==> src/rtl/mod_div_6b.sv <==
// mod_div_6b: sequential 6-bit signed restoring divider, one quotient bit per clock.
module mod_div_6b (
  input  logic       CLK,
  input  logic       RST,
  input  logic       START,
  input  logic [5:0] A,
  input  logic [5:0] B,
  output logic [5:0] Q,
  output logic [5:0] R,
  output logic       BUSY,
  output logic       DONE,
  output logic       DIV0,
  output logic       OF
);
  localparam logic [1:0] IDLE = 2'd0;
  localparam logic [1:0] CALC = 2'd1;
  localparam logic [1:0] SIGN = 2'd2;
  logic [1:0] state;
  logic [2:0] cnt;
  logic [5:0] d, bm, p;
  logic [6:0] p_sh, t;
  logic sa, sq;
  // d starts as |A| and fills with quotient bits as the dividend shifts out
  always_comb begin
    p_sh = {p, d[5]};
    t = p_sh - {1'b0, bm};
  end
  assign BUSY = state != IDLE;
  always_ff @(posedge CLK) begin
    if (RST) begin
      state <= IDLE;
      cnt <= 3'd0;
      d <= 6'd0;
      bm <= 6'd0;
      p <= 6'd0;
      sa <= 1'b0;
      sq <= 1'b0;
      Q <= 6'd0;
      R <= 6'd0;
      DONE <= 1'b0;
      DIV0 <= 1'b0;
      OF <= 1'b0;
    end else begin
      DONE <= 1'b0;
      case (state)
        IDLE: if (START) begin
          if (B == 6'd0) begin
            Q <= 6'd0;
            R <= A;
            DIV0 <= 1'b1;
            OF <= 1'b0;
            DONE <= 1'b1;
          end else begin
            d <= A[5] ? -A : A;
            bm <= B[5] ? -B : B;
            sa <= A[5];
            sq <= A[5] ^ B[5];
            p <= 6'd0;
            cnt <= 3'd0;
            state <= CALC;
          end
        end
        CALC: begin
          p <= t[6] ? p_sh[5:0] : t[5:0];
          d <= {d[4:0], ~t[6]};
          cnt <= cnt + 3'd1;
          if (cnt == 3'd5) state <= SIGN;
        end
        SIGN: begin
          Q <= sq ? -d : d;
          R <= sa ? -p : p;
          OF <= (d == 6'd32) && !sq;
          DIV0 <= 1'b0;
          DONE <= 1'b1;
          state <= IDLE;
        end
        default: state <= IDLE;
      endcase
    end
  end
endmodule

==> config.mk <==
export PLATFORM = ihp-sg13g2
export DESIGN_NAME = mod_div_6b
export DESIGN_NICKNAME = d
export VERILOG_FILES = /design/src/rtl/mod_div_6b.sv
export SDC_FILE = /design/constraint.sdc
export NUM_CORES = 1
export LEC_CHECK = 0
export ABC_AREA = 1
export BUFFER_PORTS_ARGS = -buffer_cell sg13g2_buf_2
export CAP_MARGIN = 20
export CORE_ASPECT_RATIO = 0.7
export CORE_UTILIZATION = 50
export CTS_CLUSTER_SIZE = 6
export DETAILED_ROUTE_END_ITERATION = 7
export GPL_TIMING_DRIVEN = 0
export PLACE_DENSITY = 0.72
export SLEW_MARGIN = 10
export SYNTH_ARGS = -nofsm -noshare
export SYNTH_HDL_FRONTEND = slang
export SYNTH_SLANG_ARGS = --single-unit
==> constraint.sdc <==
create_clock -name CLK -period 1.34 [get_ports CLK]
set_clock_uncertainty 0.15 [all_clocks]
set_input_delay 0.067 -clock CLK [delete_from_list [all_inputs] [get_ports CLK]]
set_output_delay 0.067 -clock CLK [all_outputs]
set_load 0.01 [all_outputs]
==> metrics.md, run 1 <==
| Metric | Value |
|---|---|
| Max-fanout violation count | 0 |
| Pin count of the biggest net entering global routing | 9 |
| Vias | about 3000 |
| Status | complete, but fails checks |
| Placed Area | roughly 0.0050 mm^2 |
| Worst VDD drop | between 15000 and 20000 uV |
| Area Overhead vs Synth | 52.63% |
| Leakage | 162.0 nW |
| Synth area leader | dfrbpq_1 |
| # Taps | 0 |
| Die area | between 0.015 and 0.02 mm^2 |
| RSZ-0062 raised after global routing | yes |
| WL Metal2 | roughly 5800 um |
| DRT Wirelength | 12290 um |
| Commonest cells after routing, fill and taps aside | buf_1, a21oi_1, tiehi |
| Seq cells post-synth | 40 |
| Avg WL per Cell | 23.50 um |
| # Max-Cap Violations | 0 |
| DP Wirelength | just over 7000 um |
| Req. time, crit path | about 1.3 ns |
| Starting Density | around half |
| DRT iter0 DRCs | 242 |
| DR DRC count | 0 |
| Mapped Avg Cell Area | 13.93 um^2 |
| Hold Fails Final Rpt | 0 |
| Slew Viols, Final | 0 |
| Post-place setup slack | -0.5455 ns |
| Setup_tns | -4.090 ns |
| Tot GR Track Use | under 10% |
| Achievable frequency | about 0.63 GHz |
| CP top delay family | buffers and inverters |
| Maximum net fanout on the critical path | 2 |
| Crit end category | flip-flop |
| GPL Wtd Cong | about 0.49 |
| Total power | 5.224 mW |
| Global-route wire length before repair | 16540 um |
| CP Buf/Inv Count | 9 |
| Initial antenna violation count | 0 |
| Die H | between 100 and 150 um |
| Critical path launch point type | flip-flop |
| Layout fillers | 340 |
| Ranking of synthesized cells by area | dfrbpq_1, a21oi_1, nand2_1, o21ai_1, nor2_1 |
| I/O Buffers | 29 |
| Worst Tran Pin Value | approximately 0.23 ns |
| Violated checks | negative setup slack |
| CTS buffer count | 9 |
| H-tree depth | 3 |
| PnR worst setup slack | -0.2432 ns |
| Die Span X | 145.9 um |
| Fin crit period | 1.583 ns |
| Worst Path Arrival | approximately 1.5 ns |
| Vias in the first global route | ~2600 |
| HP Class | in2reg |
| Worst-path clk slew | ~0.050 ns |
| Root buffer cell | buf_4 |
| Diodes inserted | 0 |
| Drt pass-1 iters | 5 |
| Fin area | between 0.006 and 0.007 mm^2 |
| Total global routing overflow | 0 |
| Worst path slowest cell | dfrbpq_2 |
| IO Count | 31 |
| Nets | between 500 and 600 |
| Row cnt | 20 |
| Worst skew pair latency | approximately 0.23 ns |
| CP cell instances | inv_4, nor2_2, o21ai_1, nand2_1, nand2_2, nand2_2, buf_1, buf_1, buf_1, buf_1, buf_1, buf_1, buf_1, inv_1, nor3_1, a22oi_1, a21oi_1 |
| Layout cell share with drive strength beyond 1 | between 20% and 30% |
| Power Dens Cells | just under 800 mW/mm^2 |
| Cell area after synthesis | ~0.0043 mm^2 |
| Crit-path most repeated cell | buf_1 |
| WL Metal4 | roughly 1400 um |
| Placeable Area | between 0.008 and 0.009 mm^2 |
| Seq/Total Area, Yosys | around 46% |
| Netlist cell types | 28 |
| Endpoints failing setup | 34 |
| Fin crit share | 118.2% |
| Commonest non-fill, non-tap cell in the layout | buf_1 |
| Synth Instances | between 300 and 400 |
| Synth top area share | a little under half |
| Syn. warnings | 1 |
| Routed wl Metal3 | approximately 5100 um |
| CTS tree | built |
| Core Util, Final | between 70% and 80% |
| Critical Path Max Stage Delay | roughly 0.21 ns |
| Vias per inst | 5.690 |
| Clock Tree Buf Depth | 2 |
| Clock Sinks | 40 |
| Crit path kind | reg2reg |
| Relative slew slack | just over 90% |
| Final ANT Viol Nets | 0 |
## synth_stat cells
cell type,instances
a21oi_1,50
a22oi_1,8
or2_2,1
buf_8,1
inv_4,1
a221oi_1,2
nor2_2,6
nand3b_1,4
xnor2_1,10
xor2_1,3
and3_1,1
or2_1,1
nand3_1,13
nor2b_1,2
buf_1,5
dfrbpq_1,40
nor3_1,5
nand2b_1,6
inv_2,4
nor2_1,29
nand2_1,39
inv_1,33
o21ai_1,28
nor4_1,2
buf_2,3
nand2_2,9
nand4_1,2
tiehi,1
## cell type report
cell class / count / area (um^2) / share of cell area [%]
multi-input cells: 221 / 2165 / 32.94
flip-flops and latches: 40 / 1970 / 29.98
repair buffers: 161 / 1600 / 24.35
tie cells: 40 / 290.3 / 4.417
inverters: 38 / 270.3 / 4.114
clock buffers: 14 / 166.9 / 2.540
plain buffers: 9 / 108.9 / 1.657
## kinds of logic (layout without fill, tap and decap cells)
group	after synthesis	in the layout	synth area share [%]
flip-flops	40	40	45.52
XOR/XNOR	13	13	4.383
other	1	40	0.1686
AND/OR/NAND/NOR	120	120	23.68
AO/OA/AOI/OAI	88	88	19.13
buffers and inverters	47	222	7.122
## path summary, 6_finish.rpt
kind / end / start / slack [ns] / depth (start not counted)
min reg2reg: cnt[2]$_SDFFE_PP0P_ / cnt[2]$_SDFFE_PP0P_ / 0.13 / 1
max reg2reg: p[3]$_SDFFE_PP0P_ / bm[1]$_SDFFE_PP0P_ / -0.24 / 17
min: sq$_SDFFE_PP0P_ / B[5] / 0.04 / 4
max: p[3]$_SDFFE_PP0P_ / bm[1]$_SDFFE_PP0P_ / -0.24 / 17
## sequential cells by signal, indices dropped and copies added, names as in the netlist
signal  flops
bm          6
sq          1
cnt         3
R           6
state       2
Q           6
p           6
d           6
OF          1
DONE        1
sa          1
DIV0        1
## layer usage
layer / up-vias / track usage (%) / part of all wire (%)
Metal2: 1295 / 22.97 / 47
Metal3: 229 / 14.37 / 41
Metal4: 4 / 0.2051 / 11
Metal5: - / 0 / 0.26
Metal1: 1448 / - / -
## repair_timing
action / in CTS / in global routing
setup buffers: 62 / 51
pin swaps: 14 / 23
hold endpoints to repair: 13 / 2
endpoints found under the setup margin: 32 / 38
gates cloned: 0 / 0
hold buffers: 12 / 1
resized for setup: 25 / 59
## through the flow
stage	instances	hold WS, ns
after floorplan	348	0.02859
after global placement	377	0.1157
after detailed placement	389	0.08468
after CTS	477	0.008211
after global routing	523	0.01966
final	523	0.03536
## tightest hold or removal path, cell delays in order
cell	delay (ns)
buf_2	0.11
xor2_1	0.08
o21ai_1	0.09
a21oi_1	0.04
## report_power, final
| group | internal, mW | total [mW] | switching (mW) |
|---|---|---|---|
| Sequential | 1.96 | 2.16 | 0.196 |
| Clock | 0.288 | 0.575 | 0.287 |
| Combinational | 1.21 | 2.49 | 1.28 |
| Total | 3.46 | 5.22 | 1.76 |
(Power assumes the default switching activity.)
==> run 2: changes to the inputs <==
--- a/config.mk
+++ b/config.mk
@@ -5,15 +5,14 @@
 export SDC_FILE = /design/constraint.sdc
 export NUM_CORES = 1
 export LEC_CHECK = 0
-export ABC_AREA = 1
 export BUFFER_PORTS_ARGS = -buffer_cell sg13g2_buf_2
 export CAP_MARGIN = 20
 export CORE_ASPECT_RATIO = 0.7
-export CORE_UTILIZATION = 50
+export CORE_UTILIZATION = 30
 export CTS_CLUSTER_SIZE = 6
 export DETAILED_ROUTE_END_ITERATION = 7
 export GPL_TIMING_DRIVEN = 0
-export PLACE_DENSITY = 0.72
+export PLACE_DENSITY = 0.46
 export SLEW_MARGIN = 10
 export SYNTH_ARGS = -nofsm -noshare
 export SYNTH_HDL_FRONTEND = slang
==> run 2 against run 1 <==
  * The run still ends with negative setup slack unresolved
  * Final area down 3.5%
  * Power down 39%
  * Sequential share of layout area up 1.1 points
  * Final cell count down 9.2%
  * Worst setup slack worse by 0.062 ns
  * Largest cell class unchanged
  * Highest routed layer unchanged
==> metrics.md, run 2 <==
| Metric | Value |
|---|---|
| PnR worst setup slack | -0.3055 ns (was -0.2432 ns) |
| Post-synth top cells | nor2_1, dfrbpq_1, a21oi_1, nand2_1, nand3_1 (was a21oi_1, dfrbpq_1, nand2_1, inv_1, nor2_1) |
| Vias per inst | 5.554 (was 5.690) |
| Worst-path clk slew | 0.03 ns (was 0.05 ns) |
| Top_reg_cell synth | dfrbpq_1 (unchanged) |
| Leakage | 593.0 nW (was 162.0 nW) |
| Fin crit share | 122.8% (was 118.2%) |
| Die area | 0.02648 mm^2 (was 0.01644 mm^2) |
| Root buffer cell | buf_8 (was buf_4) |
| # Taps | 0 (unchanged) |
| CP cell instances | nand2b_1, a221oi_1, buf_2, or3_1, a21o_2, nand2_2, buf_1, buf_8, and4_2, or4_1 (was inv_4, nor2_2, o21ai_1, nand2_1, nand2_2, nand2_2, buf_1, buf_1, buf_1, buf_1, buf_1, buf_1, buf_1, inv_1, nor3_1, a22oi_1, a21oi_1) |
| Endpoints failing setup | 7 (was 34) |
| Achievable frequency | 0.6077 GHz (was 0.6316 GHz) |
| DR DRC count | 0 (unchanged) |
| Drt pass-1 iters | 4 (was 5) |
| Diodes inserted | 0 (unchanged) |
| Synth Instances | 333 (was 309) |
| HP Class | in2reg (unchanged) |
| Crit end category | flip-flop (unchanged) |
| Initial antenna violation count | 0 (unchanged) |
| DP Wirelength | 9047 um (was 7142 um) |
| Hold Fails Final Rpt | 0 (unchanged) |
| Placeable Area | 0.01548 mm^2 (was 0.008346 mm^2) |
| Worst skew pair latency | 0.18 ns (was 0.23 ns) |
| Register area | 0.001972 mm^2 (was 0.001970 mm^2) |
| Commonest cells after routing, fill and taps aside | buf_1, nor2_1, tiehi (was buf_1, a21oi_1, tiehi) |
| Layout fillers | 1018 (was 340) |
| Tot GR Track Use | 6.360% (was 9.073%) |
| Seq/Total Area, Yosys | 40.32% (was 45.52%) |
| CP Buf/Inv Count | 3 (was 9) |
| WL Metal4 | 236 um (was 1401 um) |
| Commonest non-fill, non-tap cell in the layout | buf_1 (unchanged) |
| Clock Sinks | 40 (unchanged) |
| I/O Buffers | 27 (was 29) |
| Crit path kind | reg2reg (unchanged) |
| DRT iter0 DRCs | 201 (was 242) |
| Clock Tree Buf Depth | 2 (unchanged) |
| Total power | 3.174 mW (was 5.224 mW) |
| Worst VDD drop | 23880 uV (was 17630 uV) |
| Area Overhead vs Synth | 30.46% (was 52.63%) |
| Critical Path Max Stage Delay | 0.21 ns (about the same) |
| Cell with the most instances after synthesis | nor2_1 (was a21oi_1) |
| Vias in the first global route | 2764 (was 2634) |
| Row cnt | 27 (was 20) |
| Slew Viols, Final | 0 (unchanged) |
| Netlist cell types | 36 (was 28) |
| DRT Wirelength | 12050 um (was 12290 um) |
| Power Dens Cells | 500.5 mW/mm^2 (was 794.9 mW/mm^2) |
| Worst Path Arrival | 1.56 ns (was 1.53 ns) |
| Violated checks | negative setup slack (unchanged) |
| Status | complete, but fails checks (unchanged) |
| IO Count | 31 (unchanged) |
| Die Span X | 187.1 um (was 145.9 um) |
| Ranking of synthesized cells by area | dfrbpq_1, a21oi_1, nor2_1, mux2_1, xnor2_1 (was dfrbpq_1, a21oi_1, nand2_1, o21ai_1, nor2_1) |
| Layout cell share with drive strength beyond 1 | 19.37% (was 23.90%) |
| Starting Density | 31.40% (was 51.59%) |
| Vias | 2638 (was 2976) |
| Placed Area | 0.005545 mm^2 (was 0.004955 mm^2) |
| CP top delay family | simple AND/OR/NAND/NOR gates (was buffers and inverters) |
| H-tree depth | 3 (unchanged) |
| # Max-Cap Violations | 0 (unchanged) |
| CTS buffer count | 9 (unchanged) |
| Fin crit period | 1.645 ns (was 1.583 ns) |
| Relative slew slack | 85.23% (was 90.89%) |
| Final ANT Viol Nets | 0 (unchanged) |
| Max-fanout violation count | 0 (unchanged) |
| WL Metal2 | 5494 um (was 5792 um) |
| Routed wl Metal3 | 6190 um (was 5063 um) |
| Multi-input logic area | 0.002740 mm^2 (was 0.002165 mm^2) |
| Worst path slowest cell | a221oi_1 (was dfrbpq_2) |
| Syn. warnings | 1 (unchanged) |
| GPL Wtd Cong | 0.4782 (was 0.4906) |
| Nets | 485 (was 535) |
| Req. time, crit path | 1.25 ns (was 1.29 ns) |
| RSZ-0062 raised after global routing | yes (unchanged) |
| Cell area after synthesis | 0.004861 mm^2 (was 0.004306 mm^2) |
| Total global routing overflow | 0 (unchanged) |
| Die H | 141.5 um (was 112.6 um) |
| Maximum net fanout on the critical path | 4 (was 2) |
| Synth area leader | dfrbpq_1 (unchanged) |
| CTS tree | built (unchanged) |
| Worst Tran Pin Value | 0.3703 ns (was 0.2285 ns) |
| Avg WL per Cell | 25.36 um (was 23.50 um) |
| Synth top area share | 40.32% (was 45.52%) |
| Fin area | 0.006341 mm^2 (was 0.006572 mm^2) |
| Global-route wire length before repair | 18450 um (was 16540 um) |
| Critical path launch point type | flip-flop (unchanged) |
| Seq cells post-synth | 40 (unchanged) |
| Pin count of the biggest net entering global routing | 9 (unchanged) |
| Mapped Avg Cell Area | 14.60 um^2 (was 13.93 um^2) |
==> run 2: cell count changes after synthesis, sizes merged, moves of 9 or more <==
cell   previous run  this run
o21ai            28        12
inv              38         9
buf               9        19
mux2              0        15
nor2b             2        14
nor3              5        14
nor2             35        44
nand2            48        32
a21oi            50        37
==> run 2: cell families (layout without fill, tap and decap cells) <==
group,Yosys count,count (layout),synth area share (%)
AND/OR/NAND/NOR,167,167,30.42
AO/OA/AOI/OAI,59,59,11.79
flip-flops,40,40,40.32
buffers and inverters,28,131,4.778
XOR/XNOR,23,23,6.869
multiplexers,15,15,5.674
other,1,40,0.1493
==> run 2: power by group <==
group	internal (mW)	switching, mW
clock network	0.552	0.352
registers	1.68	0.0394
logic	0.284	0.267
total	2.52	0.658
==> run 2: cell type report <==
type                    instances  share of cell area (%)
inverters                       9                  0.8011
clock buffers                  16                   4.149
repair buffers                 88                   13.19
plain buffers                  18                   2.976
multi-input cells             264                   43.20
tie cells                      40                   4.578
flip-flops and latches         40                   31.10
==> run 2: worst paths after layout <==
path	start	end	slack, ns	cells past startpoint
max reg2reg	bm[1]$_SDFFE_PP0P_	p[2]$_SDFFE_PP0P_	-0.31	10
min reg2reg	Q[4]$_SDFFE_PP0P_	Q[4]$_SDFFE_PP0P_	0.15	2
max	bm[1]$_SDFFE_PP0P_	p[2]$_SDFFE_PP0P_	-0.31	10
min	B[4]	DONE$_SDFF_PP0_	0.008	4
==> run 2: timing repair <==
action                     in CTS  in global routing
hold endpoints to repair        1                  0
setup buffers                  27                 19
resized for setup              37                 16
pin swaps                      10                 13
hold buffers                    1                  0
setup endpoints to repair      34                 28
==> run 2: per-stage QoR <==
step | setup TNS [ns] | setup WS [ns] | util (%) | hold slack [ns] | cells
2_1_floorplan | -0.2449 | -0.04964 | - | 0.05861 | 372
3_3_place_gp | -6.859 | -0.3272 | 34.93 | 0.1393 | 399
3_5_place_dp | -10.32 | -0.5847 | 35.82 | 0.1418 | 418
4_1_cts | -1.443 | -0.2362 | 40.13 | 0.006912 | 461
5_1_grt | -2.316 | -0.3608 | 40.96 | 0.01374 | 475
6_report | -1.759 | -0.3055 | 40.96 | 0.008170 | 475
==> run 2: per-layer routing <==
layer   GRT usage, %  part of all wire, %
Metal5        0.2437                  1.0
Metal4        0.1019                  2.0
Metal3         11.96                   51
Metal2         13.16                   46
==> run 2: worst reg2reg max path: cells and delay by family, from the launching register on <==
family / cells / stage delay [ns]
AND/OR/NAND/NOR: 5 / 0.54
flip-flops: 1 / 0.19
AO/OA/AOI/OAI: 2 / 0.33
buffers and inverters: 3 / 0.33
==> run 3: changes to the inputs <==
--- a/config.mk
+++ b/config.mk
@@ -12,7 +12,7 @@
 export CTS_CLUSTER_SIZE = 6
 export DETAILED_ROUTE_END_ITERATION = 7
 export GPL_TIMING_DRIVEN = 0
-export PLACE_DENSITY = 0.46
+export PLACE_DENSITY = 0.44
 export SLEW_MARGIN = 10
 export SYNTH_ARGS = -nofsm -noshare
 export SYNTH_HDL_FRONTEND = slang
==> constraint.sdc (replaced) <==
create_clock -name CLK -period 1.95 [get_ports CLK]
set_clock_uncertainty 0.15 [all_clocks]
set_input_delay 0.0975 -clock CLK [delete_from_list [all_inputs] [get_ports CLK]]
set_output_delay 0.0975 -clock CLK [all_outputs]
set_load 0.01 [all_outputs]
==> run 3 against run 2 <==
  * The run now ends clean
  * Maximum frequency shrank 8.8%
  * Combinational power shrank 48%
  * Critical path depth grew 2
  * Sequential cell count is the same
  * Register-to-register slack gained 0.45 ns
==> metrics.md, run 3 (same netlist as run 2, synthesis figures left out) <==
| Metric | Value |
|---|---|
| Status | completed (was complete, but fails checks) |
| PnR worst setup slack | 0.1460 ns (was -0.3055 ns) |
| CTS buffer count | 9 (unchanged) |
| Leakage | 623.4 nW (was 593.0 nW) |
| DR DRC count | 0 (unchanged) |
| DRT Wirelength | 11320 um (was 12050 um) |
| Worst VDD drop | 6228 uV (was 23880 uV) |
| Vias per inst | 5.786 (was 5.554) |
| Tot GR Track Use | 6.004% (was 6.360%) |
| Fraction of power spent switching nets | 20.32% (was 20.74%) |
| Hold Fails Final Rpt | 0 (unchanged) |
| HP Class | in2reg (unchanged) |
| Total power | 2.029 mW (was 3.174 mW) |
| Relative slew slack | 86.48% (was 85.23%) |
| Endpoints failing setup | 0 (was 7) |
| Avg WL per Cell | 26.39 um (was 25.36 um) |
| GPL Wtd Cong | 0.4869 (was 0.4782) |
| Total global routing overflow | 0 (unchanged) |
| Req. time, crit path | 1.86 ns (was 1.25 ns) |
| Launching point of the worst reg2reg path | p[0]$_SDFFE_PP0P_ (was bm[1]$_SDFFE_PP0P_) |
| Hold Path Stages | 5 (was 4) |
| Initial antenna violation count | 0 (unchanged) |
| Post-place setup slack | -0.01546 ns (was -0.5847 ns) |
| IO Count | 31 (unchanged) |
| Psw | 412.5 uW (was 658.2 uW) |
| R2R cell count | 12 (was 10) |
| Die area | 0.02648 mm^2 (unchanged) |
| Achievable frequency | 0.5543 GHz (was 0.6077 GHz) |
| Clock Power Share | 27.8% (was 28.5%) |
| Crit path kind | reg2reg (unchanged) |
| Combinational power share | 14.1% (was 17.4%) |
| Root buffer cell | buf_8 (unchanged) |
| DRT iter0 DRCs | 96 (was 201) |
| Clock Tree Buf Depth | 2 (unchanged) |
| Seq pwr share | 58.1% (was 54.1%) |
| Worst Path Arrival | 1.72 ns (was 1.56 ns) |
| Vias in the first global route | 2570 (was 2764) |
| Commonest non-fill, non-tap cell in the layout | nor2_1 (was buf_1) |
| Worst-path clk slew | 0.03 ns (about the same) |
| Final ANT Viol Nets | 0 (unchanged) |
| RSZ-0062 raised after global routing | no (was yes) |
| Clock Sinks | 40 (unchanged) |
| CTS tree | built (unchanged) |
| Max-fanout violation count | 0 (unchanged) |
| Setup crit start | p[0]$_SDFFE_PP0P_ (was bm[1]$_SDFFE_PP0P_) |
| Commonest cells after routing, fill and taps aside | nor2_1, dfrbpq_1, tiehi (was buf_1, nor2_1, tiehi) |
| Routed wl Metal3 | 6175 um (was 6190 um) |
| Critical path launch point type | flip-flop (unchanged) |
| I/O Buffers | 27 (unchanged) |
| Fin crit period | 1.804 ns (was 1.645 ns) |
| Starting Density | 31.40% (unchanged) |
| Placeable Area | 0.01548 mm^2 (unchanged) |
| Diodes inserted | 0 (unchanged) |
| Drt pass-1 iters | 4 (unchanged) |
| DP Wirelength | 9118 um (was 9047 um) |
| WL Metal4 | 107 um (was 236 um) |
| Vias | 2482 (was 2638) |
| Worst hold start | B[3] (was B[4]) |
| Nets | 446 (was 485) |
| Die Span X | 187.1 um (unchanged) |
| Layout cell share with drive strength beyond 1 | 13.52% (was 19.37%) |
| Power Dens Cells | 350.6 mW/mm^2 (was 500.5 mW/mm^2) |
| Global-route wire length before repair | 17240 um (was 18450 um) |
| Crit end category | flip-flop (unchanged) |
| Row cnt | 27 (unchanged) |
| Area Overhead vs Synth | 19.07% (was 30.46%) |
| # Taps | 0 (unchanged) |
| H-tree depth | 3 (unchanged) |
| WL Metal2 | 5037 um (was 5494 um) |
| Pin count of the biggest net entering global routing | 9 (unchanged) |
| Maximum net fanout on the critical path | 8 (was 4) |
| Fin crit share | 92.51% (was 122.8%) |
| Worst skew pair latency | 0.18 ns (about the same) |
| Die H | 141.5 um (unchanged) |
| Setup_tns | 0 ns (was -1.759 ns) |
| Top layer in use | Metal4 (was Metal5) |
| Worst Tran Pin Value | 0.3391 ns (was 0.3703 ns) |
| Slew Viols, Final | 0 (unchanged) |
| Int Pwr | 1.616 mW (was 2.515 mW) |
| Layout fillers | 1025 (was 1018) |
| # Max-Cap Violations | 0 (unchanged) |
## run 3: area by class of cell
class                      instances  area [um^2]  area share (%)
timing repair buffer              48        411.9           7.116
sequential                        40         1960           33.86
multi-input combinational        264         2682           46.33
tie                               40        290.3           5.016
clock buffer                       9        212.3           3.668
inverter                           9        48.99          0.8464
buffer                            19        183.3           3.166
## run 3: critical path: stages (launching register included)
cell and delay (ns):
dfrbpq_1 0.18, buf_4 0.08, buf_2 0.11, nor2b_1 0.09, a221oi_1 0.06, buf_2 0.12
nor3_2 0.14, or3_1 0.14, nand2_2 0.12, buf_8 0.11, buf_2 0.13, xnor2_1 0.14
a21o_1 0.13
## run 3: metrics by stage
stage / utilization (%) / area (um^2) / std cells / hold slack (ns)
floorplan: - / 5144 / 372 / 0.08911
global placement: 34.81 / 5389 / 399 / 0.1398
detailed placement: 35.70 / 5527 / 418 / 0.1414
CTS: 37.24 / 5764 / 429 / 0.02539
global route: 37.39 / 5788 / 429 / 0.04003
finish: 37.39 / 5788 / 429 / 0.04257
## run 3: path summary, 6_finish.rpt
kind	end	slack, ns
max	d[0]$_SDFFE_PP0P_	0.15
max reg2reg	d[0]$_SDFFE_PP0P_	0.15
min	bm[3]$_SDFFE_PP0P_	0.04
min reg2reg	DIV0$_SDFFE_PP0P_	0.14
## run 3: metal layers
layer   vias up  track usage, %
Metal5        -               0
Metal4        0               0
Metal3       29           11.75
Metal2     1108           12.22
Metal1     1345               -
## run 3: what timing repair did
action	in CTS	in global routing
pin swaps	0	1
setup endpoints to repair	4	8
setup buffers	1	0
resized for setup	0	5
hold buffers	1	0
cloned	0	0
endpoints found under the hold margin	1	0
## run 3: power by group through the flow
stage	combinational, mW	clock, mW	sequential [mW]
floorplan	0.205	0	1.18
detailed placement	0.278	0	1.19
CTS	0.282	0.581	1.18
global placement	0.265	0	1.19
global route	0.316	0.619	1.18
finish	0.285	0.564	1.18
